==> config.mk <==
export PLATFORM = asap7
export DESIGN_NAME = cdc_bus_rx_flat
export DESIGN_NICKNAME = d
export VERILOG_FILES = /design/src/rtl/cdc_bus_rx_if.sv /design/src/rtl/cdc_bus_rx.sv /design/src/flat_wrapper.sv
export SDC_FILE = /design/constraint.sdc
export NUM_CORES = 1
export LEC_CHECK = 0
export ABC_CLOCK_PERIOD_IN_PS = 410
export CORE_MARGIN = 2
export CORE_UTILIZATION = 35
export CORNER = TC
export DETAILED_ROUTE_END_ITERATION = 16
export DONT_BUFFER_PORTS = 1
export PLACE_DENSITY = 0.56
export SETUP_SLACK_MARGIN = 20.0
export SYNTH_ARGS = -nofsm -noshare
export SYNTH_HDL_FRONTEND = slang
export SYNTH_SLANG_ARGS = --single-unit
==> constraint.sdc <==
# times in ps, capacitances in fF
create_clock -name Hclk -period 410 [get_ports Hclk]
set_input_delay 61.5 -clock Hclk [delete_from_list [all_inputs] [get_ports Hclk]]
set_output_delay 61.5 -clock Hclk [all_outputs]
set_load 2 [all_outputs]
==> src/rtl/cdc_bus_rx_if.sv <==
// Signal bundle for the destination side of a toggle-handshake bus crossing.
// slave = receiver (cdc_bus_rx), master = the sender/consumer pair driving it.
interface cdc_bus_rx_if #(
    parameter int WIDTH = 32
);
    logic             req_tgl_async;
    logic [WIDTH-1:0] data_async;
    logic             out_ready;
    logic [WIDTH-1:0] data_out;
    logic             data_valid;
    logic             ack_tgl;
    logic             busy;
    logic             err_unstable;
    logic             err_protocol;

    modport slave (
        input  req_tgl_async, data_async, out_ready,
        output data_out, data_valid, ack_tgl, busy, err_unstable, err_protocol
    );

    modport master (
        output req_tgl_async, data_async, out_ready,
        input  data_out, data_valid, ack_tgl, busy, err_unstable, err_protocol
    );
endinterface

==> src/rtl/cdc_bus_rx.sv <==
// Receive side of a two-phase request/ack bus crossing: synchronises the request
// toggle, waits for the quasi-static data bus to settle, then hands it off valid/ready.
module cdc_bus_rx #(
    parameter int WIDTH         = 32,
    parameter int SYNC_STAGES   = 2,
    parameter int STABLE_CYCLES = 2,
    parameter int MAX_WAIT      = 8
) (
    input  logic        Hclk,
    input  logic        Hreset,
    cdc_bus_rx_if.slave bus
);
    localparam int              CW          = $clog2(MAX_WAIT + 1);
    localparam logic [CW-1:0]   STABLE_LAST = CW'(STABLE_CYCLES - 1);
    localparam logic [CW-1:0]   WAIT_LAST   = CW'(MAX_WAIT - 1);

    typedef enum logic [1:0] {IDLE, CAPTURE, VALID} state_t;

    state_t                 state;
    logic [SYNC_STAGES-1:0] req_sync;
    logic                   req_s;
    logic                   req_s_d;
    logic                   req_seen;
    logic [WIDTH-1:0]       samp;
    logic [WIDTH-1:0]       data_out_q;
    logic [CW-1:0]          cnt;
    logic [CW-1:0]          wait_cnt;
    logic [CW-1:0]          wait_nxt;
    logic                   same;
    logic                   data_valid_q;
    logic                   ack_q;
    logic                   err_unst_q;
    logic                   err_prot_q;

    assign req_s    = req_sync[SYNC_STAGES-1];
    assign same     = (bus.data_async == samp);
    // Abort fires on the edge that brings the count to MAX_WAIT-1, so the abort
    // lands MAX_WAIT-1 edges after CAPTURE entry.
    assign wait_nxt = wait_cnt + CW'(1);

    always_ff @(posedge Hclk) begin
        if (Hreset) begin
            state        <= IDLE;
            req_sync     <= '0;
            req_s_d      <= 1'b0;
            req_seen     <= 1'b0;
            samp         <= '0;
            cnt          <= '0;
            wait_cnt     <= '0;
            data_out_q   <= '0;
            data_valid_q <= 1'b0;
            ack_q        <= 1'b0;
            err_unst_q   <= 1'b0;
            err_prot_q   <= 1'b0;
        end else begin
            req_sync   <= {req_sync[SYNC_STAGES-2:0], bus.req_tgl_async};
            req_s_d    <= req_s;
            err_unst_q <= 1'b0;
            // Any request movement while a word is in flight is a sender error;
            // the pending level is still honoured once we are back in IDLE.
            err_prot_q <= (req_s != req_s_d) && (state != IDLE);

            case (state)
                IDLE: begin
                    if (req_s != req_seen) begin
                        req_seen <= req_s;
                        samp     <= bus.data_async;
                        cnt      <= '0;
                        wait_cnt <= '0;
                        state    <= CAPTURE;
                    end
                end
                CAPTURE: begin
                    samp     <= bus.data_async;
                    wait_cnt <= wait_nxt;
                    cnt      <= same ? cnt + CW'(1) : '0;
                    if (same && cnt == STABLE_LAST) begin
                        data_out_q   <= bus.data_async;
                        data_valid_q <= 1'b1;
                        state        <= VALID;
                    end else if (wait_nxt == WAIT_LAST) begin
                        err_unst_q <= 1'b1;
                        ack_q      <= ~ack_q;
                        state      <= IDLE;
                    end
                end
                VALID: begin
                    if (bus.out_ready) begin
                        data_valid_q <= 1'b0;
                        ack_q        <= ~ack_q;
                        state        <= IDLE;
                    end
                end
                default: state <= IDLE;
            endcase
        end
    end

    assign bus.data_out     = data_out_q;
    assign bus.data_valid   = data_valid_q;
    assign bus.ack_tgl      = ack_q;
    assign bus.busy         = (state != IDLE);
    assign bus.err_unstable = err_unst_q;
    assign bus.err_protocol = err_prot_q;
endmodule

==> src/flat_wrapper.sv <==
// flat-port wrapper written by rule: the top's interface ports become plain ports
module cdc_bus_rx_flat 
#(
    parameter int WIDTH         = 32,
    parameter int SYNC_STAGES   = 2,
    parameter int STABLE_CYCLES = 2,
    parameter int MAX_WAIT      = 8
)
  (Hclk, Hreset, bus_req_tgl_async, bus_data_async, bus_out_ready, bus_data_out, bus_data_valid, bus_ack_tgl, bus_busy, bus_err_unstable, bus_err_protocol);
  cdc_bus_rx_if #(.WIDTH(WIDTH)) bus_i ();
  input  logic Hclk;
  input  logic Hreset;
  input wire logic [$bits(bus_i.req_tgl_async)-1:0] bus_req_tgl_async;
  input wire logic [$bits(bus_i.data_async)-1:0] bus_data_async;
  input wire logic [$bits(bus_i.out_ready)-1:0] bus_out_ready;
  output wire logic [$bits(bus_i.data_out)-1:0] bus_data_out;
  output wire logic [$bits(bus_i.data_valid)-1:0] bus_data_valid;
  output wire logic [$bits(bus_i.ack_tgl)-1:0] bus_ack_tgl;
  output wire logic [$bits(bus_i.busy)-1:0] bus_busy;
  output wire logic [$bits(bus_i.err_unstable)-1:0] bus_err_unstable;
  output wire logic [$bits(bus_i.err_protocol)-1:0] bus_err_protocol;
  assign bus_i.req_tgl_async = bus_req_tgl_async;
  assign bus_i.data_async = bus_data_async;
  assign bus_i.out_ready = bus_out_ready;
  assign bus_data_out = bus_i.data_out;
  assign bus_data_valid = bus_i.data_valid;
  assign bus_ack_tgl = bus_i.ack_tgl;
  assign bus_busy = bus_i.busy;
  assign bus_err_unstable = bus_i.err_unstable;
  assign bus_err_protocol = bus_i.err_protocol;
  cdc_bus_rx #(.WIDTH(WIDTH), .SYNC_STAGES(SYNC_STAGES), .STABLE_CYCLES(STABLE_CYCLES), .MAX_WAIT(MAX_WAIT)) u_core (.Hclk(Hclk), .Hreset(Hreset), .bus(bus_i));
endmodule
==> impl_summary.log, run 1 <==
[metrics] dpl ws: roughly 47 ps
[metrics] boundary pin count: 73
[metrics] Hold Startpoint: Hreset
[metrics] global-route wire length before repair: 1660 um
[metrics] Total Routing Usage GR: 0.0500
[metrics] Critical Path Source Type: flop
[metrics] CTS max path bufs: 2
[metrics] synthesized instance count: 399
[metrics] sequential fraction of the synthesis area: 0.440
[metrics] width of the die: 16.5 um
[metrics] Post-DRT Antenna Nets: 0
[metrics] area of the mapped netlist: 54.4 sq um
[metrics] cts bufs inserted: 9
[metrics] net count reported at finish: ~430
[metrics] count of port buffers added during placement: 0
[metrics] setup-violating endpoint count in the final report: 0
[metrics] Tightest Hold Check Type: in2reg
[metrics] outcome: finished, final reports clean
[metrics] HPWL Detailed: ~800 um
[metrics] clock tree root driver cell: BUFx4
[metrics] die area: 271 sq um
[metrics] via count of the first global-routing pass: a little over 3000
[metrics] area used by multi-input combinational logic: between 20 and 30 sq um
[metrics] WHS: slightly above 4 ps
[metrics] critical register-to-register path startpoint: u_core.state[0]
[metrics] final critical path time including I/O delays and setup: 376 ps
[metrics] syn avg cell area: 0.136 sq um
[metrics] number of different library cells in the post-synthesis netlist: 23
[metrics] Initial Utilization: 0.362
[metrics] DRC Markers: 0
[metrics] cell count of the worst reg-to-reg path: 5
[metrics] Fillers: between 700 and 800
[metrics] final wirelength: 1120 um
[metrics] core area: 150 sq um
[metrics] ratio of final minimum period to clock period: 0.916
[metrics] critical path's largest stage delay: 76 ps
[metrics] count of final hold-check violations: 0
[metrics] Reg clk slew, reported paths: 25 ps
[metrics] maximum resistive drop on vdd: 1830 uV
[metrics] Avg Vias per Cell: 7.15
[metrics] slowest stage cell on the critical path: DFFHQNx1
[metrics] Clock Skews: 5.45 ps
[metrics] Sequential Area: 23.9 sq um
[metrics] Detailed Route Iter0 Violations: around 110
[metrics] P per Cell Area: 9410 nW/um^2
[metrics] vias after detailed routing: 3461
[metrics] Worst EP arrival: approximately 430 ps
[metrics] relative slew slack: 0.603
[metrics] setup repair after global routing missed its margin: true
[metrics] RePlAce Congestion: roughly 0.53
[metrics] hold depth: 2
[metrics] clock network latency to the later pin of the worst-skew pair: 65 ps
[metrics] Final Power: roughly 0.54 mW
[metrics] area share of the largest cell type after synthesis: 0.440
[metrics] Static Leak: 47.9 nW
[metrics] FP Rows: 45
[metrics] worst path setup slack after routing: 34.5 ps
[metrics] synthesized net count: 435
[metrics] detailed-route wire length per cell: 2.32 um
[metrics] Layout area overhead: 5.49%
[metrics] Synth area leaders: DFFHQNx1 (44%), OA211x2 (14%), NAND2x1 (6.6%)
[metrics] synth warn: 1
[metrics] number of synthesized register bits: 82
[metrics] final-report max-slew violation count: 0
[metrics] # diodes: 0
[metrics] global route total overflow: 0
[metrics] worst path cell trace: INVx1, NAND2x1, OR2x2, NOR2x2, OA211x2
[metrics] max_cap viols: 0
[metrics] final sum of negative setup slack: 0 ps
[metrics] kind of critical path: reg2reg
[metrics] maximum number of pins on one net before global-route repair: 66
[metrics] timing-limited maximum frequency: 2660 MHz
[metrics] worst flop-to-flop path endpoint: u_core.bus.data_out[15]
[metrics] cts repair resizes: 0
[metrics] post-CTS setup-driven buffer insertion count: 0
[metrics] CP Data Required Time: about 470 ps
[metrics] crit path max fanout: 34
[metrics] layout cell share with drive strength beyond 1: 0.302
[metrics] core occupancy in the finished layout: 0.382
[metrics] cell type with the largest total area after synthesis: DFFHQNx1
[metrics] minimum setup slack among reg-to-reg paths: roughly 34 ps
[metrics] count of H-tree levels built during CTS: 3
[metrics] Hold Crit Endpoint: u_core.cnt[2]
[metrics] DIE HEIGHT: 16.5 um
[metrics] Worst Max-Slew Pin Slew: 127 ps
[metrics] first drt pass iteration count: 2
[metrics] CTS tree: built
[metrics] TritonCTS sink count: a little over 80
[metrics] crit path capture type: flop
-- layout make-up --
cell class                 instances  share of cell area
tap                               90              0.0457
multi-input combinational        238               0.455
inverter                          51              0.0391
timing repair buffer               7              0.0122
sequential                        82               0.417
clock buffer                      16              0.0318
-- cell families (layout without fill, tap and decap cells) --
kind of cell,count (synthesis),count (layout),synth area share
simple gates,123,123,0.206
compound gates,81,81,0.169
buf+inv,79,74,0.0809
flops,82,82,0.440
xor+xnor,34,34,0.105
-- metrics by stage --
| stage | instance area, sq um | instances |
|---|---|---|
| after floorplan | 54.4 | 399 |
| after global placement | 55.4 | 466 |
| after detailed placement | 55.4 | 466 |
| after CTS | 57.4 | 484 |
| after global routing | 57.4 | 484 |
| final | 57.4 | 484 |
-- worst max-delay path, delay by kind of cell, from the launching register on --
kind,cells,cell delay [ps]
flops,1,76
buf+inv,1,31
compound gates,1,56
simple gates,3,189
-- metal layers --
layer,vias to the layer above,global-route usage,wire length (um)
M7,-,0,0
M1,1316,-,-
M6,0,0,0
M2,1884,0.103,424
M3,197,0.0872,471
M5,0,0.0332,104
M4,64,0.0252,121
-- flip-flops by register name, indices dropped and copies added (netlist names), 2 cells and up --
register	cells
u_core.bus.data_out	32
u_core.samp	32
u_core.cnt	4
u_core.wait_cnt	4
u_core.req_sync	2
u_core.state	2
-- synthesized netlist by cell type --
| library cell | n |
|---|---|
| XOR2x2 | 2 |
| INVx1 | 51 |
| OAI21x1 | 1 |
| OR3x1 | 41 |
| OA211x2 | 66 |
| DFFHQNx1 | 82 |
| AND4x1 | 3 |
| AND3x1 | 6 |
| NOR2x1 | 6 |
| NAND2x1 | 41 |
| XNOR2x2 | 16 |
| NOR2x2 | 1 |
| AOI21x1 | 3 |
| OR4x1 | 14 |
| XNOR2x1 | 16 |
| BUFx6f | 1 |
| OR2x2 | 2 |
| AO21x1 | 7 |
| BUFx2 | 23 |
| BUFx3 | 4 |
| OA21x2 | 4 |
| AND2x2 | 4 |
| OR5x1 | 5 |
-- power by group --
group | leakage [nW] | internal (mW) | switching, mW
Combinational | 27.4 | 0.0548 | 0.0434
Clock | 2.23 | 0.0778 | 0.0789
Sequential | 18.2 | 0.267 | 0.0182
-- worst max path at each step --
stage	end	cells after the start	from
floorplan	u_core.bus.data_out[23]	8	u_core.samp[11]
global placement	u_core.bus.data_out[15]	5	u_core.state[0]
detailed placement	u_core.bus.data_out[11]	5	u_core.state[0]
CTS	u_core.bus.data_out[7]	5	u_core.state[0]
global route	u_core.bus.data_out[16]	5	u_core.state[0]
finish	u_core.bus.data_out[15]	5	u_core.state[0]
-- timing repair --
action / in CTS / in global routing
endpoints found under the hold margin: 8 / 0
endpoints found under the setup margin: 0 / 4
hold buffers: 2 / 0
-- placed cells by master, fill, tap and decap left out --
| cell type | instances |
|---|---|
| BUFx3 | 3 |
| DFFHQNx1 | 82 |
| AO21x1 | 7 |
| OR3x1 | 41 |
| BUFx6f | 2 |
| AOI21x1 | 3 |
| OAI21x1 | 1 |
| OA211x2 | 66 |
| BUFx4f | 3 |
| INVx2 | 1 |
| BUFx10 | 2 |
| AND3x1 | 6 |
| XOR2x2 | 2 |
| XNOR2x1 | 16 |
| NOR2x1 | 6 |
| BUFx2 | 4 |
| XNOR2x2 | 16 |
| BUFx4 | 9 |
| NOR2x2 | 1 |
| OR5x1 | 5 |
| OR4x1 | 14 |
| OR2x2 | 2 |
| INVx1 | 50 |
| OA21x2 | 4 |
| AND2x2 | 4 |
| NAND2x1 | 41 |
| AND4x1 | 3 |
(Power assumes the default switching activity.)
==> inputs of run 2 (changes only) <==
- RECOVER_POWER: default -> 25
==> run 2 against run 1 <==
Compared with the run above: cell count is the same; sequential power is essentially flat; global-route usage is the same; sequential cell count is the same; register-to-register slack is essentially flat; worst setup slack lost 0.45 ps; critical path depth is the same; utilization is essentially flat; first-iteration DRC count is the same; clock-buffer cell count is the same; fmax shrank 0.12%; hold slack lost 0.13 ps.
==> impl_summary.log, run 2 (same netlist as run 1, synthesis figures left out) <==
[metrics] outcome: finished, final reports clean (unchanged)
[metrics] timing-limited maximum frequency: 2660 MHz (about the same)
[metrics] Reg clk slew, reported paths: 25 ps (about the same)
[metrics] final critical path time including I/O delays and setup: 376 ps (about the same)
[metrics] Layout area overhead: 5.47% (was 5.49%)
[metrics] most frequent standard cell in the layout excluding fill and tap cells: DFFHQNx1 (unchanged)
[metrics] RePlAce Congestion: 0.530 (unchanged)
[metrics] M3 Track Usage GR: 0.0872 (unchanged)
[metrics] routed wl M3: 471 um (unchanged)
[metrics] # diodes: 0 (unchanged)
[metrics] clock tree root driver cell: BUFx4 (unchanged)
[metrics] CP Data Required Time: 469 ps (about the same)
[metrics] leading cell types in the layout, fill and taps excluded: DFFHQNx1 (82), OA211x2 (66), INVx1 (51), NAND2x1 (41), OR3x1 (41) (was DFFHQNx1 (82), OA211x2 (66), INVx1 (50), NAND2x1 (41), OR3x1 (41))
[metrics] TritonCTS sink count: 82 (unchanged)
[metrics] clock network fraction of design power: 0.290 (about the same)
[metrics] total placed instance area: 55.4 sq um (unchanged)
[metrics] Static Leak: 47.8 nW (was 47.9 nW)
[metrics] post-route M2 wirelength: 424 um (unchanged)
[metrics] M4 global-route usage: 0.0252 (unchanged)
[metrics] net count reported at finish: 425 (unchanged)
[metrics] switching share of power: 0.260 (about the same)
[metrics] global-route wire length before repair: 1660 um (unchanged)
[metrics] count of final hold-check violations: 0 (unchanged)
[metrics] Detailed Route Iter0 Violations: 108 (unchanged)
[metrics] detailed-route wire length per cell: 2.32 um (unchanged)
[metrics] maximum resistive drop on vdd: 1830 uV (about the same)
[metrics] Clock Skews: 5.45 ps (unchanged)
[metrics] clock network latency to the later pin of the worst-skew pair: 65 ps (about the same)
[metrics] post-CTS setup-driven buffer insertion count: 0 (unchanged)
[metrics] cts bufs inserted: 9 (unchanged)
[metrics] routed wl M4: 121 um (unchanged)
[metrics] crit path capture type: flop (unchanged)
[metrics] final sum of negative setup slack: 0 ps (unchanged)
[metrics] Tightest Hold Check Type: in2reg (unchanged)
[metrics] Post-DRT Antenna Nets: 0 (unchanged)
[metrics] Critical Path Source Type: flop (unchanged)
[metrics] DIE HEIGHT: 16.5 um (unchanged)
[metrics] DRC Markers: 0 (unchanged)
[metrics] die area: 271 sq um (unchanged)
[metrics] M2 routing resource usage after global routing: 0.103 (unchanged)
[metrics] P per Cell Area: 9410 nW/um^2 (about the same)
[metrics] Worst Max-Slew Pin Slew: 163 ps (was 127 ps)
[metrics] Worst EP arrival: 435 ps (about the same)
[metrics] HPWL Detailed: 799 um (unchanged)
[metrics] maximum number of pins on one net before global-route repair: 66 (unchanged)
[metrics] Comb power frac: 0.182 (about the same)
[metrics] cell internal power dissipation: 0.400 mW (was 0.399 mW)
[metrics] ratio of final minimum period to clock period: 0.917 (was 0.916)
[metrics] setup repair after global routing missed its margin: true (unchanged)
[metrics] Avg Vias per Cell: 7.15 (unchanged)
[metrics] layout cell share with drive strength beyond 1: 0.299 (was 0.302)
[metrics] first drt pass iteration count: 2 (unchanged)
[metrics] kind of critical path: reg2reg (unchanged)
[metrics] GR peak layer: M2 (unchanged)
[metrics] count of port buffers added during placement: 0 (unchanged)
[metrics] count of H-tree levels built during CTS: 3 (unchanged)
[metrics] final instance area: 57.4 sq um (about the same)
[metrics] CTS tree: built (unchanged)
[metrics] boundary pin count: 73 (unchanged)
[metrics] Total Routing Usage GR: 0.0500 (unchanged)
[metrics] max_cap viols: 0 (unchanged)
[metrics] switching power summed over all nets: 0.141 mW (unchanged)
[metrics] Initial Utilization: 0.362 (unchanged)
[metrics] crit path max fanout: 34 (unchanged)
[metrics] cts repair resizes: 0 (unchanged)
[metrics] global route total overflow: 0 (unchanged)
[metrics] final-report max-slew violation count: 0 (unchanged)
[metrics] CTS max path bufs: 2 (unchanged)
[metrics] register share of total power: 0.528 (about the same)
[metrics] core area: 150 sq um (unchanged)
[metrics] setup-violating endpoint count in the final report: 0 (unchanged)
[metrics] via count of the first global-routing pass: 3100 (unchanged)
[metrics] vias after detailed routing: 3461 (unchanged)
[metrics] relative slew slack: 0.490 (was 0.603)
[metrics] width of the die: 16.5 um (unchanged)
[metrics] final wirelength: 1120 um (unchanged)
[metrics] FP Rows: 45 (unchanged)
## run 2: power groups by stage
stage	sequential, mW	combinational (mW)	clock [mW]
final	0.285	0.0983	0.157
after floorplan	0.294	0.0935	0
after detailed placement	0.295	0.0970	0
after global placement	0.295	0.0967	0
after CTS	0.285	0.0985	0.159
after global routing	0.286	0.104	0.166
## run 2: critical path, stage by stage, from the launching register on
cell and delay (ps):
DFFHQNx1 76, INVx1 31, NAND2x1 48, OR2x2 71, NOR2x2 70, OA211x2 56
## run 2: final timing paths
path                       from  cells past startpoint                       to  slack (ps)
max             u_core.state[0]                      5  u_core.bus.data_out[15]          34
max reg2reg     u_core.state[0]                      5  u_core.bus.data_out[15]          34
min                      Hreset                      2            u_core.cnt[2]           4
min reg2reg  u_core.req_sync[0]                      1       u_core.req_sync[1]          49
## run 2: what timing repair did
action | in CTS | in global routing
endpoints found under the hold margin | 8 | 0
hold buffers | 2 | 0
endpoints found under the setup margin | 0 | 4
## run 2: final cells by class
class	instances	area, sq um
clock buffer	16	1.82
timing repair buffer	7	0.700
inverter	51	2.23
fill	713	92.9
tap	90	2.62
sequential	82	23.9
multi-input combinational	238	26.1
## run 2: per-layer routing
| layer | part of all wire | vias to the layer above |
|---|---|---|
| M7 | 0 | - |
| M6 | 0 | 0 |
| M5 | 0.093 | 0 |
| M4 | 0.11 | 64 |
| M3 | 0.42 | 197 |
| M2 | 0.38 | 1884 |
| M1 | - | 1316 |
## run 2: metrics by stage
stage / utilization / setup slack (ps) / hold slack (ps) / instances / power, mW
detailed placement: 0.369 / 47.3 / 48.2 / 466 / 0.392
floorplan: - / 83.8 / 48.9 / 399 / 0.387
finish: 0.382 / 34.0 / 4.00 / 484 / 0.540
global placement: 0.369 / 57.2 / 48.0 / 466 / 0.392
CTS: 0.382 / 42.7 / 1.28 / 484 / 0.542
global route: 0.382 / 18.5 / 0.284 / 484 / 0.556
